[src/rtl/seq_pkg.sv]
// seq_pkg: shared state encoding and sizing helper for the sequence player
package seq_pkg;

    typedef enum logic [1:0] {
        IDLE,
        PLAY,
        WAIT
    } seq_state_t;

    // Bits needed to hold the values 0..n inclusive
    function automatic int cnt_w(input int n);
        return $clog2(n + 1);
    endfunction

endpackage

[src/rtl/seq_timer.sv]
// seq_timer: down-counter whose done is high in the TICK_CYCLES-th cycle after start
module seq_timer #(
    parameter int TICK_CYCLES = 1000
) (
    input  logic clk,
    input  logic reset,
    input  logic start,
    output logic done
);

    localparam int TW = $clog2(TICK_CYCLES + 1);

    logic [TW-1:0] cnt_q, cnt_d;

    // Reload on start, otherwise count down and park at zero
    always_comb begin
        cnt_d = start ? TW'(TICK_CYCLES) : (cnt_q != '0 ? cnt_q - 1'b1 : cnt_q);
    end

    // Counter register
    always_ff @(posedge clk or negedge reset) begin
        if (!reset) cnt_q <= '0;
        else        cnt_q <= cnt_d;
    end

    assign done = (cnt_q == TW'(1));

endmodule

[src/rtl/seq_player.sv]
// seq_player: records a short sequence of entries and plays it back at a fixed tick rate
module seq_player
    import seq_pkg::*;
#(
    parameter int DATA_W      = 8,
    parameter int DEPTH       = 16,
    parameter int TICK_CYCLES = 1000
) (
    input  logic                       clk,
    input  logic                       reset,
    input  logic                       save,
    input  logic                       execute,
    input  logic                       stop,
    input  logic                       clear,
    input  logic                       loop_en,
    input  logic [DATA_W-1:0]          data_in,
    output logic [DATA_W-1:0]          data_out,
    output logic                       data_valid,
    output logic [$clog2(DEPTH+1)-1:0] count,
    output logic                       empty,
    output logic                       full,
    output logic                       busy,
    output logic                       save_err
);

    localparam int CW = cnt_w(DEPTH);
    localparam int AW = $clog2(DEPTH);

    seq_state_t        state_q, state_d;
    logic [CW-1:0]     count_q, count_d;
    logic [CW-1:0]     idx_q, idx_d;
    logic [DATA_W-1:0] dout_q, dout_d;
    logic              dv_q, dv_d;
    logic              serr_q, serr_d;
    logic              we;
    logic              t_start;
    logic              t_done;
    logic              is_full;

    logic [DATA_W-1:0] mem [DEPTH];

    seq_timer #(
        .TICK_CYCLES(TICK_CYCLES)
    ) u_timer (
        .clk  (clk),
        .reset(reset),
        .start(t_start),
        .done (t_done)
    );

    assign is_full = (count_q == CW'(DEPTH));

    // Next-state logic: clear beats execute beats save in IDLE; stop beats everything while busy
    always_comb begin
        state_d = state_q;
        count_d = count_q;
        idx_d   = idx_q;
        dout_d  = dout_q;
        dv_d    = 1'b0;
        serr_d  = 1'b0;
        we      = 1'b0;
        t_start = 1'b0;
        unique case (state_q)
            IDLE: begin
                if (clear) begin
                    count_d = '0;
                end else if (execute) begin
                    if (count_q != '0) begin
                        state_d = PLAY;
                        idx_d   = '0;
                    end
                end else if (save) begin
                    if (is_full) begin
                        serr_d = 1'b1;
                    end else begin
                        we      = 1'b1;
                        count_d = count_q + 1'b1;
                    end
                end
            end
            PLAY: begin
                if (stop) begin
                    state_d = IDLE;
                end else begin
                    dout_d  = mem[idx_q[AW-1:0]];
                    dv_d    = 1'b1;
                    idx_d   = idx_q + 1'b1;
                    t_start = 1'b1;
                    state_d = WAIT;
                end
            end
            WAIT: begin
                if (stop) begin
                    state_d = IDLE;
                end else if (t_done) begin
                    if (idx_q < count_q) begin
                        state_d = PLAY;
                    end else if (loop_en) begin
                        idx_d   = '0;
                        state_d = PLAY;
                    end else begin
                        state_d = IDLE;
                    end
                end
            end
            default: state_d = IDLE;
        endcase
    end

    // Control and output registers; reset also forgets the stored sequence
    always_ff @(posedge clk or negedge reset) begin
        if (!reset) begin
            state_q <= IDLE;
            count_q <= '0;
            idx_q   <= '0;
            dout_q  <= '0;
            dv_q    <= 1'b0;
            serr_q  <= 1'b0;
        end else begin
            state_q <= state_d;
            count_q <= count_d;
            idx_q   <= idx_d;
            dout_q  <= dout_d;
            dv_q    <= dv_d;
            serr_q  <= serr_d;
        end
    end

    // Entry storage; contents are meaningless until count covers them, so no reset
    always_ff @(posedge clk) begin
        if (we) mem[count_q[AW-1:0]] <= data_in;
    end

    assign data_out   = dout_q;
    assign data_valid = dv_q;
    assign count      = count_q;
    assign empty      = (count_q == '0);
    assign full       = is_full;
    assign busy       = (state_q != IDLE);
    assign save_err   = serr_q;

endmodule

[config.mk]
export PLATFORM = asap7
export DESIGN_NAME = seq_player
export DESIGN_NICKNAME = d
export VERILOG_FILES = /design/src/rtl/seq_pkg.sv /design/src/rtl/seq_timer.sv /design/src/rtl/seq_player.sv
export SDC_FILE = /design/constraint.sdc
export NUM_CORES = 1
export LEC_CHECK = 0
export ABC_AREA = 1
export BUFFER_PORTS_ARGS = -buffer_cell BUFx4_ASAP7_75t_R
export CORE_MARGIN = 1.5
export CORE_UTILIZATION = 37
export CORNER = BC
export CTS_BUF_LIST = BUFx8_ASAP7_75t_R BUFx16f_ASAP7_75t_R
export CTS_CLUSTER_SIZE = 28
export DETAILED_ROUTE_END_ITERATION = 10
export PLACE_DENSITY = 0.63
export SLEW_MARGIN = 40
export SYNTH_ARGS = -nofsm -noshare
export SYNTH_HDL_FRONTEND = slang
export SYNTH_SLANG_ARGS = --single-unit
[constraint.sdc]
# times in ps, capacitances in fF
create_clock -name clk -period 590 [get_ports clk]
set_input_delay 118 -clock clk [delete_from_list [all_inputs] [get_ports clk]]
set_output_delay 118 -clock clk [all_outputs]
set_load 1 [all_outputs]
### Yosys cells after proc, flatten, opt, wreduce, memory -nomap -nowiden

Memories as Yosys holds them, arrays and structs flattened. A register that Yosys moved wholly into a read port is not among the register bits.
Index checks and enable logic that the tools add are counted.
W data, S select, Z words.

| operators by class | value |
|---|---|
| add/sub/neg operators | 3 |
| multiply operators | 0 |
| divide/modulo/power cells | 0 |
| order comparisons | 1 |
| equality and inequality tests | 15 |
| shift operators | 0 |
| multiplexer cells | 38 |
| bitwise operators | 1 |
| reductions and logical operators | 13 |

Operator list:

| kind | number |
|---|---|
| $mux W5 | 12 |
| $mux W10 | 2 |
| $ne A2 B2 Y1 const B | 9 |
| $mux W1 | 16 |
| $pmux W5 S3 | 1 |
| $mux W2 | 6 |
| $add A5 B1 Y5 const B | 2 |
| $eq A10 B1 Y1 const B | 1 |
| $reduce_bool A10 Y1 | 1 |
| $sub A10 B1 Y10 const B | 1 |
| $reduce_and A9 Y1 | 1 |
| $reduce_and A4 Y1 | 2 |
| $pmux W2 S3 | 1 |
| $reduce_bool A2 Y1 | 3 |
| $eq A5 B5 Y1 const B | 1 |
| $logic_not A5 Y1 | 1 |
| $lt A5 B5 Y1 | 1 |
| $reduce_bool A5 Y1 | 1 |
| $ne A3 B3 Y1 const B | 1 |
| $reduce_bool A3 Y1 | 1 |
| $eq A2 B1 Y1 const B | 1 |
| $eq A2 B2 Y1 const B | 1 |
| $logic_not A2 Y1 | 1 |
| $ne A2 B1 Y1 const B | 1 |
| other kinds (3) | 3 |

| word-level totals | value |
|---|---|
| flip-flop bits (word level) | 24 |
| latch bits | 0 |
| RAM bits | 128 |
| memory bits (read-only) | 0 |
| bits of input ports | 15 |
| output and inout bits | 18 |
| logic and storage cells | 78 |
| memories | 1 |

Memories:

| memory | depth | bits a word | read ports | clocked after Yosys merged registers in | wr ports | line | RTL |
|---|---|---|---|---|---|---|---|
| mem | 16 | 8 | 1 | 1 | 1 | seq_player.sv:40 | `logic [DATA_W-1:0] mem [DEPTH];` |

### Longest topological paths before layout

Gate-level depths: netlist of the first run.

| depth | value |
|---|---|
| word-level depth | 8 |
| gate-level depth with buffers | 10 |
| mapped depth without buffers | 9 |

### By module

From an unflattened synthesis of the first run, not the netlist that was laid out.

| second synthesis, totals | value |
|---|---|
| cells, all modules | 1,024 |
| area total of the unflattened synthesis | 132.226 um2 |

By module, submodules not included:

| module | times used | cells an instance | area each (um2) | sequential area each (um2) |
|---|---|---|---|---|
| seq_player | 1 | 965 | 122.676 | 45.665 |
| seq_timer | 1 | 59 | 9.550 | 3.791 |

### Least setup slack after synthesis of the first run

OpenSTA, ideal clock, no wires.

| path | value |
|---|---|
| path kind | input to register |
| start point | input port save |
| end point | memory mem[15][7] |
| setup time | 15.0 ps |
| arrival | 250.8 ps |
| required time | 575.0 ps |
| setup slack | 324.2 ps |
| cell stages on the path | 7 |
| buffers on the path | 1 |
| path through | INVx1 OR4x1 NOR2x2 NAND2x2 BUFx3 NAND2x1 OA21x2 |

| on the way | value |
|---|---|
| word-level cells in the longest chain between the ends | 6 |

Ends and longest elaborated chain:

| element | line | RTL |
|---|---|---|
| start, declared | seq_player.sv:11 | `input logic save,` |
| $mux W1 | seq_player.sv:72 | `end else if (save) begin` |
| $mux W1 | seq_player.sv:67 | `end else if (execute) begin` |
| $mux W1 | seq_player.sv:65 | `if (clear) begin` |
| $mux W1 | seq_player.sv:63 | `unique case (state_q)` |
| $mux W1 | seq_player.sv:131 | `if (we) mem[count_q[AW-1:0]] <= data_in;` |
| $mux W1 (implied by the code) | seq_player.sv:131 |  |
| end, declared | seq_player.sv:40 |  |

Every way passes these cells.

### Worst setup path after layout of the first run

| path | value |
|---|---|
| start point | register count_q[2] (netlist: count[2]) |
| end point | output port full |

| on the way | value |
|---|---|
| word-level cells in the longest chain between the ends | 1 |

Ends and longest elaborated chain:

| element | line | RTL |
|---|---|---|
| start, declared | seq_player.sv:30 | `logic [CW-1:0] count_q, count_d;` |
| start signal, assigned | seq_player.sv:121 | `count_q <= count_d;` |
| $eq A5 B5 Y1 | seq_player.sv:51 | `assign is_full = (count_q == CW'(DEPTH));` |
| end, declared | seq_player.sv:21 | `output logic full,` |

Every way passes these cells.

==> results of run 1 <==
## power by group through the flow
stage / Clock (W) / Combinational [W] / Sequential [W]
floorplan: 0 / 0.000497 / 0.000556
global placement: 0 / 0.000571 / 0.000575
detailed placement: 0 / 0.000581 / 0.000570
CTS: 0.000538 / 0.000583 / 0.000559
global route: 0.000553 / 0.000605 / 0.000562
finish: 0.000536 / 0.000579 / 0.000558
## stage by stage
stage | total power, W | hold slack, ps | instance area [µm²] | utilization
final | 0.00167 | 41.3 | 136 | 0.414
after global routing | 0.00172 | 42.9 | 136 | 0.414
after CTS | 0.00168 | 41.2 | 136 | 0.413
after detailed placement | 0.00115 | 40.9 | 128 | 0.387
after global placement | 0.00115 | 40.4 | 127 | 0.386
after floorplan | 0.00105 | 39.1 | 124 | -
## cell families after synthesis
logic type             count (synthesis)  share of synthesized area
and+or+nand+nor                      167                      0.137
AOI/OAI and AO/OA                    416                      0.372
DFF                                  160                      0.402
buffers and inverters                193                     0.0888
other                                  1                   0.000356
## final cells by class
class / count / share of cell area
Clock inverter: 10 / 0.0136
Timing Repair Buffer: 42 / 0.0330
Sequential cell: 160 / 0.363
Multi-Input combinational cell: 583 / 0.459
Tap cell: 134 / 0.0287
Tie cell: 32 / 0.0103
Inverter: 136 / 0.0445
Clock buffer: 22 / 0.0486
## synth_stat cells, drive strengths merged
master     count  area [µm²]
OAI21        190        22.2
INV          136        6.07
DFFHQN       128        37.3
AO21         125        10.9
NAND2         76        7.41
BUF           57        4.86
AOI21         53        6.18
NOR2          48        4.32
DFFASRHQN     32        12.1
OA21          20        2.04
NAND3         13        2.08
AND2          11       0.962
AND3          10       0.991
AOI22          9        1.31
OA22           9        1.31
AOI221         6        1.22
NOR3           3       0.481
OAI22          2       0.292
OR2            2       0.175
OR3            2       0.175
AND4           1       0.102
AO32           1       0.117
OA211          1       0.117
OR4            1       0.102
TIEHI          1      0.0437
## path summary, 6_finish.rpt
kind	slack, ps	depth (start not counted)	from	to
max	217	5	count[2]	full
min	41	1	u_timer.cnt_q[9]	u_timer.cnt_q[9]
max reg2reg	244	9	count[2]	mem[9][5]
min reg2reg	41	1	u_timer.cnt_q[9]	u_timer.cnt_q[9]
max in group asynchronous	499	1	reset	data_out[3]
min in group asynchronous	67	1	reset	count[2]
## per-layer routing
| layer | wire (µm) | vias up | part of all wire | GRT usage |
|---|---|---|---|---|
| M7 | 0 | - | 0 | 0 |
| M2 | 1110 | 4587 | 0.43 | 0.178 |
| M6 | 0 | 0 | 0 | 0 |
| M5 | 44 | 0 | 0.017 | 0.0154 |
| M1 | - | 3149 | - | - |
| M3 | 1240 | 349 | 0.48 | 0.132 |
| M4 | 191 | 57 | 0.074 | 0.0152 |
## flip-flops by register name (all words and copies together), names as in the netlist
name / flops
count: 5
data_out: 8
data_valid: 1
idx_q: 5
mem: 128
save_err: 1
state_q: 2
u_timer.cnt_q: 10
## critical path, delay by kind of cell (launching register included)
family,cells,cell delay (ps)
flip-flops,1,63
AND/OR/NAND/NOR,3,95
buffers and inverters,2,32
==> key figures, run 1 <==
Status
  • Status: finished, final reports clean

Worst setup path
  • Most common cell on crit path: NAND2x2
  • Crit path max-delay cell type: DFFASRHQNx1
  • CP peak stage delay: between 60 and 70 ps
  • Crit-path max FO: 18
  • CP Capture Type: primary output
  • WP data arrival: approximately 260 ps
  • Crit path launch type: flop
  • Worst path required time: roughly 470 ps
  • Crit-path cells: NAND2x2 > NOR2x2 > NAND2x2 > INVx3 > BUFx4
  • WS Path Type: flop to primary output

Clock network
  • CTS Buf Count: 17
  • CTS tree: done
  • Setup Fix Bufs, Post-CTS: 0
  • Hold-fix buffers, CTS: 0
  • CTS Buffer Depth: 2
  • Clk Latency, worst-skew pair: 62 ps
  • Sink Count: 160
  • Clk Tree Root Cell: BUFx8
  • # resized after CTS: 0
  • H-tree depth: 4
  • Worst-path clk slew: a little over 10 ps

Global route
  • Vias in the first global route: slightly above 7000
  • GR Util All Layers: 0.0701
  • Largest net degree at the start of global routing: 35
  • Remaining global-route overflow: 0
  • First-pass GRT wire length: around 4000 µm

Synthesis
  • Avg Synthesized Cell Area: between 0.1 and 0.15 µm²
  • Synth warn: 1
  • Cell area after synthesis: between 100 and 150 µm²
  • Gate Count Post-Synth: 937
  • Seq/Total Area, Yosys: 0.402
  • Post-synth cell types: 35
  • Register bit total from synthesis: 160

Routing
  • Drt drc: 0
  • Via density per instance: 7.28
  • Detailed Routing Iterations Pass 1: 4
  • WL/cell: around 2.3 µm
  • Final wirelength: roughly 2600 µm
  • DRT iter0 DRCs: 160
  • DRT antenna net count: 0
  • Vias: around 8100

Flow run
  • Maxcap violations: 0

Place
  • Final GP Congestion: between 0.5 and 0.6
  • Worst slack at placement: around 240 ps
  • Placed insts: roughly 1100
  • Buffers on Ports: 32
  • DP HPWL: 1770 µm

Floorplanning
  • # IOs: 33
  • Die H: between 20 and 25 µm
  • Initial Utilization: 0.373
  • Rows: 67
  • Die W: 21.2 µm
  • Die ar.: about 450 µm²
  • Total core area: 329 µm²

STA
  • Worst-Margin Slew: between 150 and 200 ps
  • Final TNS setup: 0 ps
  • Tmin final: around 370 ps
  • Rel. slew slack: 0.476
  • Setup slack after layout: ~220 ps
  • Hold Vio Cnt, Final: 0
  • Pins over their slew limit: 0
  • Setup violators final: 0
  • Max Fclk: 2.68 GHz
  • Final worst path period share: 0.632
  • Final worst clock skew: about 7.4 ps
  • Unrepaired setup endpoints after global routing: false

Final layout
  • Final cell count without fillers: ~1100
  • Share of layout cells above drive strength 1: 0.139
  • P&R area growth vs syn: 10.9%
  • Area occupied by multi-input gates: between 60 and 70 µm²
  • Post-layout nets: about 1000
  • Fillers: roughly 1600
  • Register area: between 40 and 50 µm²
  • Most frequent cells in the layout: OAI21x1 (190), INVx1 (132), DFFHQNx1 (128), AO21x1 (125), NAND2x1 (63)
  • Most common cell after layout, fill and taps aside: OAI21x1
  • # diodes: 0

Pwr
  • Reg power frac: 0.333
  • PD cells: roughly 12000 nW/µm²
  • Leakage: 84.5 nW
  • Combinational share of power: 0.346
  • VDD IR max: around 3.3 mV
  • Clock power share: 0.321
  • Internal power: about 0.0011 W
  • Psw: roughly 0.00058 W
  • Net Sw Frac: 0.345

Worst hold path
  • Hold WC Path Type: flop to flop
No activity file was read; power rests on OpenSTA's default activity.
==> run 2: changes to the inputs <==
==> constraint.sdc (replaced) <==
# times in ps, capacitances in fF
create_clock -name clk -period 380 [get_ports clk]
set_input_delay 76 -clock clk [delete_from_list [all_inputs] [get_ports clk]]
set_output_delay 76 -clock clk [all_outputs]
set_load 1 [all_outputs]
==> run 2 against run 1 <==
Against the previous run: clock power increased by 41%; register-to-register slack worse by 140 ps; worst hold slack got worse by 15 ps; sequential cell count unchanged; non-clock buffer count grew 12; global-route usage grew 0.098 points; design area fell by 0.37%; largest power group unchanged.
==> key figures, run 2 (synthesized netlist as in run 1, its figures left out) <==
Status
  • Status: finished, final reports clean

Floorplanning
  • Die H: 21.2 µm (unchanged)
  • # IOs: 33 (unchanged)
  • Total core area: 329 µm² (unchanged)
  • Die ar.: 451 µm² (unchanged)
  • Initial Utilization: 0.373 (unchanged)
  • Die W: 21.2 µm (unchanged)
  • Rows: 67 (unchanged)

Global route
  • Largest net degree at the start of global routing: 35 (unchanged)
  • Vias in the first global route: 7044 (-2.1%)
  • First-pass GRT wire length: 4040 µm (+1.0%)
  • Remaining global-route overflow: 0 (unchanged)
  • GR Util All Layers: 0.0710 (+0.000985)

Place
  • Area after DPL: 129 µm² (+0.78%)
  • DP HPWL: 1860 µm (+5.4%)
  • Final GP Congestion: 0.572 (+2.5%)
  • Buffers on Ports: 32 (unchanged)

Worst setup path
  • Setup crit end: full
  • Worst R2R Setup Slack: 100 ps (-145 ps)
  • Reg2reg path depth: 9 (unchanged)
  • CP Capture Type: primary output
  • WP data arrival: 215 ps (-40 ps)
  • WS Path Type: flop to primary output
  • Crit-path max FO: 6 (-12)
  • Worst path required time: 304 ps (-168 ps)
  • R2R Path End: mem[9][7]
  • Crit. Startpoint: count[0]
  • RR Startpoint: count[0]
  • Crit path launch type: flop

Clock network
  • CTS tree: done
  • Hold-fix buffers, CTS: 0 (unchanged)
  • CTS Buffer Depth: 2 (unchanged)
  • H-tree depth: 4 (unchanged)
  • Clk Tree Root Cell: BUFx8
  • Worst-path clk slew: 11 ps (about the same)
  • # resized after CTS: 0 (unchanged)
  • Setup Fix Bufs, Post-CTS: 0 (unchanged)
  • Clk Latency, worst-skew pair: 63 ps (about the same)
  • CTS Buf Count: 17 (unchanged)
  • Sink Count: 160 (unchanged)

STA
  • Worst hold margin: 26.1 ps (-15.3 ps)
  • Final worst path period share: 0.766
  • Unrepaired setup endpoints after global routing: false
  • Final TNS setup: 0 ps (unchanged)
  • Max Fclk: 3.44 GHz
  • Final worst clock skew: 8.26 ps (+0.819 ps)
  • Tmin final: 291 ps
  • Hold Vio Cnt, Final: 0 (unchanged)
  • Pins over their slew limit: 0 (unchanged)
  • Rel. slew slack: 0.529 (+0.0533)
  • Setup violators final: 0 (unchanged)
  • Worst-Margin Slew: 151 ps (-17.1 ps)

Flow run
  • Maxcap violations: 0 (unchanged)

Routing
  • Vias: 8215 (+0.90%)
  • Drt drc: 0 (unchanged)
  • DRT antenna net count: 0 (unchanged)
  • WL/cell: 2.32 µm (+0.20%)
  • Detailed Routing Iterations Pass 1: 3 (-1)
  • DRT iter0 DRCs: 131 (-18%)
  • Via density per instance: 7.26 (-0.17%)
  • Final wirelength: 2620 µm (+1.3%)

Final layout
  • Share of layout cells above drive strength 1: 0.146 (+0.00735)
  • Fillers: 1569 (-2.2%)
  • Max FFs per register: 128 (unchanged)
  • # diodes: 0 (unchanged)
  • Post-layout nets: 999 (+1.2%)
  • Finished Cell Area: 136 µm² (-0.37%)
  • Most common cell after layout, fill and taps aside: OAI21x1
  • Most frequent cells in the layout: OAI21x1 (190), INVx1 (135), DFFHQNx1 (128), AO21x1 (125), NAND2x1 (63)
  • P&R area growth vs syn: 10.5%

Pwr
  • Leakage: 84.1 nW (-0.43%)
  • VDD IR max: 4.94 mV (+50%)
  • PD cells: 18600 nW/µm² (+51%)

Worst hold path
  • Hold WC Path Type: input pin to asynchronous set/reset pin
==> run 2: where the power goes <==
part	internal (W)	total, W	switching [W]
combinational	0.000390	0.000904	0.000514
sequential	0.000789	0.000861	0.0000721
clock	0.000456	0.000756	0.000300
==> run 2: cell type report <==
| type | count | area, µm² | area share |
|---|---|---|---|
| multi-input cells | 583 | 62.5 | 0.460 |
| flip-flops and latches | 160 | 49.5 | 0.364 |
| inverters | 136 | 6.07 | 0.0447 |
| clock buffers | 19 | 5.80 | 0.0427 |
| repair buffers | 54 | 5.19 | 0.0382 |
| well taps | 134 | 3.91 | 0.0288 |
| clock inverters | 13 | 1.46 | 0.0107 |
| tie cells | 32 | 1.40 | 0.0103 |
==> run 2: worst min-delay path by stage <==
stage	end	slack [ps]	startpoint	cells after the start
final	count[4]	26	reset	1
after global routing	count[3]	25	reset	1
after CTS	count[4]	25	reset	1
after detailed placement	u_timer.cnt_q[9]	41	u_timer.cnt_q[9]	1
after global placement	u_timer.cnt_q[9]	41	u_timer.cnt_q[9]	1
after floorplan	u_timer.cnt_q[9]	39	u_timer.cnt_q[9]	1
==> run 2: metrics by stage <==
step	cells	util	total power, W	setup WS, ps
after floorplan	968	-	0.00163	156
after global placement	1099	0.390	0.00178	90.4
after detailed placement	1099	0.390	0.00178	90.0
after CTS	1131	0.412	0.00253	85.3
after global routing	1131	0.412	0.00259	81.1
final	1131	0.412	0.00252	89.0
==> run 2: routing by layer <==
| metal | up-vias | global-route usage | wire, µm |
|---|---|---|---|
| M7 | - | 0 | 0 |
| M2 | 4639 | 0.186 | 1160 |
| M4 | 40 | 0.0139 | 195 |
| M3 | 363 | 0.131 | 1220 |
| M1 | 3173 | - | - |
| M5 | 0 | 0.0152 | 47 |
| M6 | 0 | 0 | 0 |
==> run 2: worst max-delay path, stage by stage (launching register included) <==
cell         delay [ps]
DFFASRHQNx1          57
NAND2x1              30
NOR2x2               19
NAND2x2              18
INVx3                11
BUFx4                20
==> run 3: changes to the inputs <==
--- a/config.mk
+++ b/config.mk
@@ -5,7 +5,7 @@
 export SDC_FILE = /design/constraint.sdc
 export NUM_CORES = 1
 export LEC_CHECK = 0
-export ABC_AREA = 1
+export ABC_AREA = 0
 export BUFFER_PORTS_ARGS = -buffer_cell BUFx4_ASAP7_75t_R
 export CORE_MARGIN = 1.5
 export CORE_UTILIZATION = 37
@@ -13,7 +13,7 @@
 export CTS_BUF_LIST = BUFx8_ASAP7_75t_R BUFx16f_ASAP7_75t_R
 export CTS_CLUSTER_SIZE = 28
 export DETAILED_ROUTE_END_ITERATION = 10
-export PLACE_DENSITY = 0.63
+export PLACE_DENSITY = 0.64
 export SLEW_MARGIN = 40
 export SYNTH_ARGS = -nofsm -noshare
 export SYNTH_HDL_FRONTEND = slang
==> constraint.sdc (replaced) <==
# times in ps, capacitances in fF
create_clock -name clk -period 290 [get_ports clk]
set_input_delay 58 -clock clk [delete_from_list [all_inputs] [get_ports clk]]
set_output_delay 58 -clock clk [all_outputs]
set_load 1 [all_outputs]
==> run 3 against run 2 <==
Against the previous run: global-route usage decreased by 0.31 points; cell count decreased by 7.8%; clock power increased by 47%; total power increased by 29%; non-clock buffer count decreased by 6; count of clock-buffer cells in the layout increased by 4; worst setup slack got worse by 72 ps; sequential power increased by 35%; wire length decreased by 12%; first-iteration DRC count increased by 44%; synthesized area decreased by 7.7%; sequential share of layout area increased by 2.7 points; critical endpoint unchanged; largest cell class unchanged.
==> key figures, run 3 <==
Status
  • Status: finished, final reports clean

Synthesis
  • Cell area after synthesis: 113 µm² (-7.7%)
  • Post-synth cell types: 36 (+2.9%)
  • Seq/Total Area, Yosys: 0.436 (+0.0336)
  • Gate Count Post-Synth: 869 (-7.3%)
  • Register bit total from synthesis: 160 (unchanged)
  • Commonest register cell after synthesis: DFFHQNx1
  • Synth top area share: 0.329 (+0.0254)
  • Dominant cell type by area after synthesis: DFFHQNx1
  • Top-count cell post-synth: DFFHQNx1
  • Avg Synthesized Cell Area: 0.131 µm² (-0.49%)
  • Synth top area cells: DFFHQNx1 (33%), DFFASRHQNx1 (11%), AO21x1 (8.4%)
  • Synth async-reset ratio: 0.200 (unchanged)
  • Synth warn: 1 (unchanged)
  • Synth top cells by count: DFFHQNx1 (128), AO21x1 (109), NAND2x1 (100)

Place
  • DP HPWL: 1480 µm (-21%)
  • Buffers on Ports: 32 (unchanged)
  • Area after DPL: 118 µm² (-8.2%)
  • Final GP Congestion: 0.561 (-1.9%)
  • Placed insts: 1011 (-8.0%)

Worst setup path
  • RR Startpoint: state_q[0]
  • Crit-path cells: BUFx3 > NAND2x1 > OR3x1 > INVx1 > BUFx4
  • Critical path's top delay family: flip-flops
  • Crit-path max FO: 8 (+2)
  • Reg2reg path depth: 7 (-2)
  • Setup crit end: full
  • Worst path required time: 232 ps (-72 ps)
  • CP peak stage delay: 61 ps (+4 ps)
  • Crit path max-delay cell type: DFFASRHQNx1
  • Crit. path cell count: 5 (unchanged)
  • CP Capture Type: primary output
  • Worst R2R Setup Slack: 52 ps (-47 ps)
  • R2R Path End: mem[1][7]
  • WP data arrival: 215 ps (about the same)
  • Crit path launch type: flop
  • CP bufs+invs: 3 (+1)
  • Crit. Startpoint: count[3]
  • WS Path Type: flop to primary output

Final layout
  • Max FFs per register: 128 (unchanged)
  • Post-layout nets: 917 (-8.2%)
  • Most frequent cells in the layout: DFFHQNx1 (128), AO21x1 (109), NAND2x1 (100), OA21x2 (77), NOR2x1 (73)
  • P&R area growth vs syn: 11.4%
  • Finished Cell Area: 126 µm² (-7.0%)
  • # diodes: 0 (unchanged)
  • Most common cell after layout, fill and taps aside: DFFHQNx1
  • Final cell count without fillers: 1043 (-7.8%)
  • Share of layout cells above drive strength 1: 0.281 (+0.134)

Pwr
  • Leakage: 82.7 nW (-1.7%)
  • Internal power: 0.00227 W (+39%)
  • Clock power share: 0.341 (+0.041)
  • Net Sw Frac: 0.300 (-0.0511)
  • Tot Pwr: 0.00324 W (+29%)
  • Combinational share of power: 0.301 (-0.058)
  • Reg power frac: 0.358 (+0.017)
  • PD cells: 25700 nW/µm² (+38%)
  • Psw: 0.000974 W (+10%)
  • VDD IR max: 7.78 mV (+58%)

Floorplanning
  • Total core area: 302 µm² (-8.2%)
  • # IOs: 33 (unchanged)
  • Die ar.: 421 µm² (-6.6%)
  • Rows: 64 (-4.5%)
  • Die H: 20.5 µm (-3.4%)
  • Die W: 20.5 µm (-3.4%)
  • Initial Utilization: 0.375 (+0.00184)

Clock network
  • CTS Buffer Depth: 2 (unchanged)
  • Worst-path clk slew: 12 ps (about the same)
  • Clk Latency, worst-skew pair: 60 ps (-3 ps)
  • H-tree depth: 4 (unchanged)
  • Setup Fix Bufs, Post-CTS: 0 (unchanged)
  • Hold-fix buffers, CTS: 0 (unchanged)
  • Clk Tree Root Cell: BUFx8
  • CTS tree: done
  • Sink Count: 160 (unchanged)
  • CTS Buf Count: 17 (unchanged)
  • # resized after CTS: 0 (unchanged)

Flow run
  • Maxcap violations: 0 (unchanged)

STA
  • Final TNS setup: 0 ps (unchanged)
  • Pins over their slew limit: 0 (unchanged)
  • Final worst clock skew: 5.71 ps (-2.55 ps)
  • Setup violators final: 0 (unchanged)
  • Hold Vio Cnt, Final: 0 (unchanged)
  • Tmin final: roughly 270 ps
  • Rel. slew slack: 0.621 (+0.0917)
  • Max Fclk: between 3 and 4 GHz
  • Worst-Margin Slew: 121 ps (-29.3 ps)
  • Unrepaired setup endpoints after global routing: false
  • Final worst path period share: 0.942

Global route
  • Largest net degree at the start of global routing: 54 (+54%)
  • First-pass GRT wire length: 3550 µm (-12%)
  • Vias in the first global route: 6615 (-6.1%)
  • GR Util All Layers: 0.0679 (-0.00314)
  • Remaining global-route overflow: 0 (unchanged)

Routing
  • DRT iter0 DRCs: 189 (+44%)
  • WL/cell: 2.22 µm (-4.3%)
  • Detailed Routing Iterations Pass 1: 4 (+1)
  • Vias: 7571 (-7.8%)
  • DRT antenna net count: 0 (unchanged)
  • Final wirelength: 2320 µm (-12%)
  • Drt drc: 0 (unchanged)
  • Via density per instance: 7.26 (about the same)

Worst hold path
  • Hold WC Path Type: input pin to asynchronous set/reset pin
run 3: worst reg2reg max path: cells and delay by family, from the launching register on:
family | cells | stage delay [ps]
simple gates | 5 | 132
flops | 1 | 59
buf+inv | 1 | 25
compound gates | 1 | 16
run 3: cell type report:
type | count | area [µm²]
Clock buffer | 23 | 6.94
Clock inverter | 9 | 1.36
Fill cell | 1442 | 176
Inverter | 70 | 3.06
Multi-Input combinational cell | 573 | 55.6
Sequential cell | 160 | 49.5
Tap cell | 128 | 3.73
Tie cell | 32 | 1.40
Timing Repair Buffer | 48 | 4.78
run 3: through the flow:
stage / hold slack [ps] / utilization / setup slack, ps
after CTS: 8.97 / 0.418 / 16.3
after floorplan: 35.1 / - / 65.9
after detailed placement: 36.4 / 0.390 / 43.1
after global placement: 36.2 / 0.390 / 46.5
after global routing: 7.56 / 0.418 / 8.29
final: 8.11 / 0.418 / 16.8
run 3: worst min path at each step:
| stage | from | endpoint | cells after the start | slack [ps] |
|---|---|---|---|---|
| after detailed placement | mem[15][0] | mem[15][0] | 1 | 36 |
| after global routing | reset | state_q[0] | 1 | 8 |
| after CTS | reset | state_q[0] | 1 | 9 |
| after floorplan | mem[15][0] | mem[15][0] | 1 | 35 |
| after global placement | mem[15][0] | mem[15][0] | 1 | 36 |
| final | reset | state_q[0] | 1 | 8 |
run 3: kinds of logic after synthesis:
kind of cell | Yosys count | synth area share
AND/OR/NAND/NOR | 298 | 0.240
AO/OA/AOI/OAI | 270 | 0.243
flip-flops | 160 | 0.436
buffers and inverters | 135 | 0.0735
XOR/XNOR | 5 | 0.00707
other | 1 | 0.000386
run 3: power groups by stage:
stage | combinational (W) | sequential, W | clock, W
floorplan | 0.000841 | 0.00116 | 0
global placement | 0.000974 | 0.00118 | 0
detailed placement | 0.000977 | 0.00118 | 0
CTS | 0.000980 | 0.00116 | 0.00112
global route | 0.00102 | 0.00117 | 0.00114
finish | 0.000977 | 0.00116 | 0.00111
run 3: per-layer routing:
| metal | vias to the layer above | routed length [µm] | GRT usage |
|---|---|---|---|
| M3 | 308 | 1120 | 0.132 |
| M6 | 0 | 0 | 0 |
| M1 | 2956 | - | - |
| M4 | 35 | 164 | 0.0151 |
| M2 | 4272 | 992 | 0.167 |
| M5 | 0 | 43 | 0.0166 |
| M7 | - | 0 | 0 |
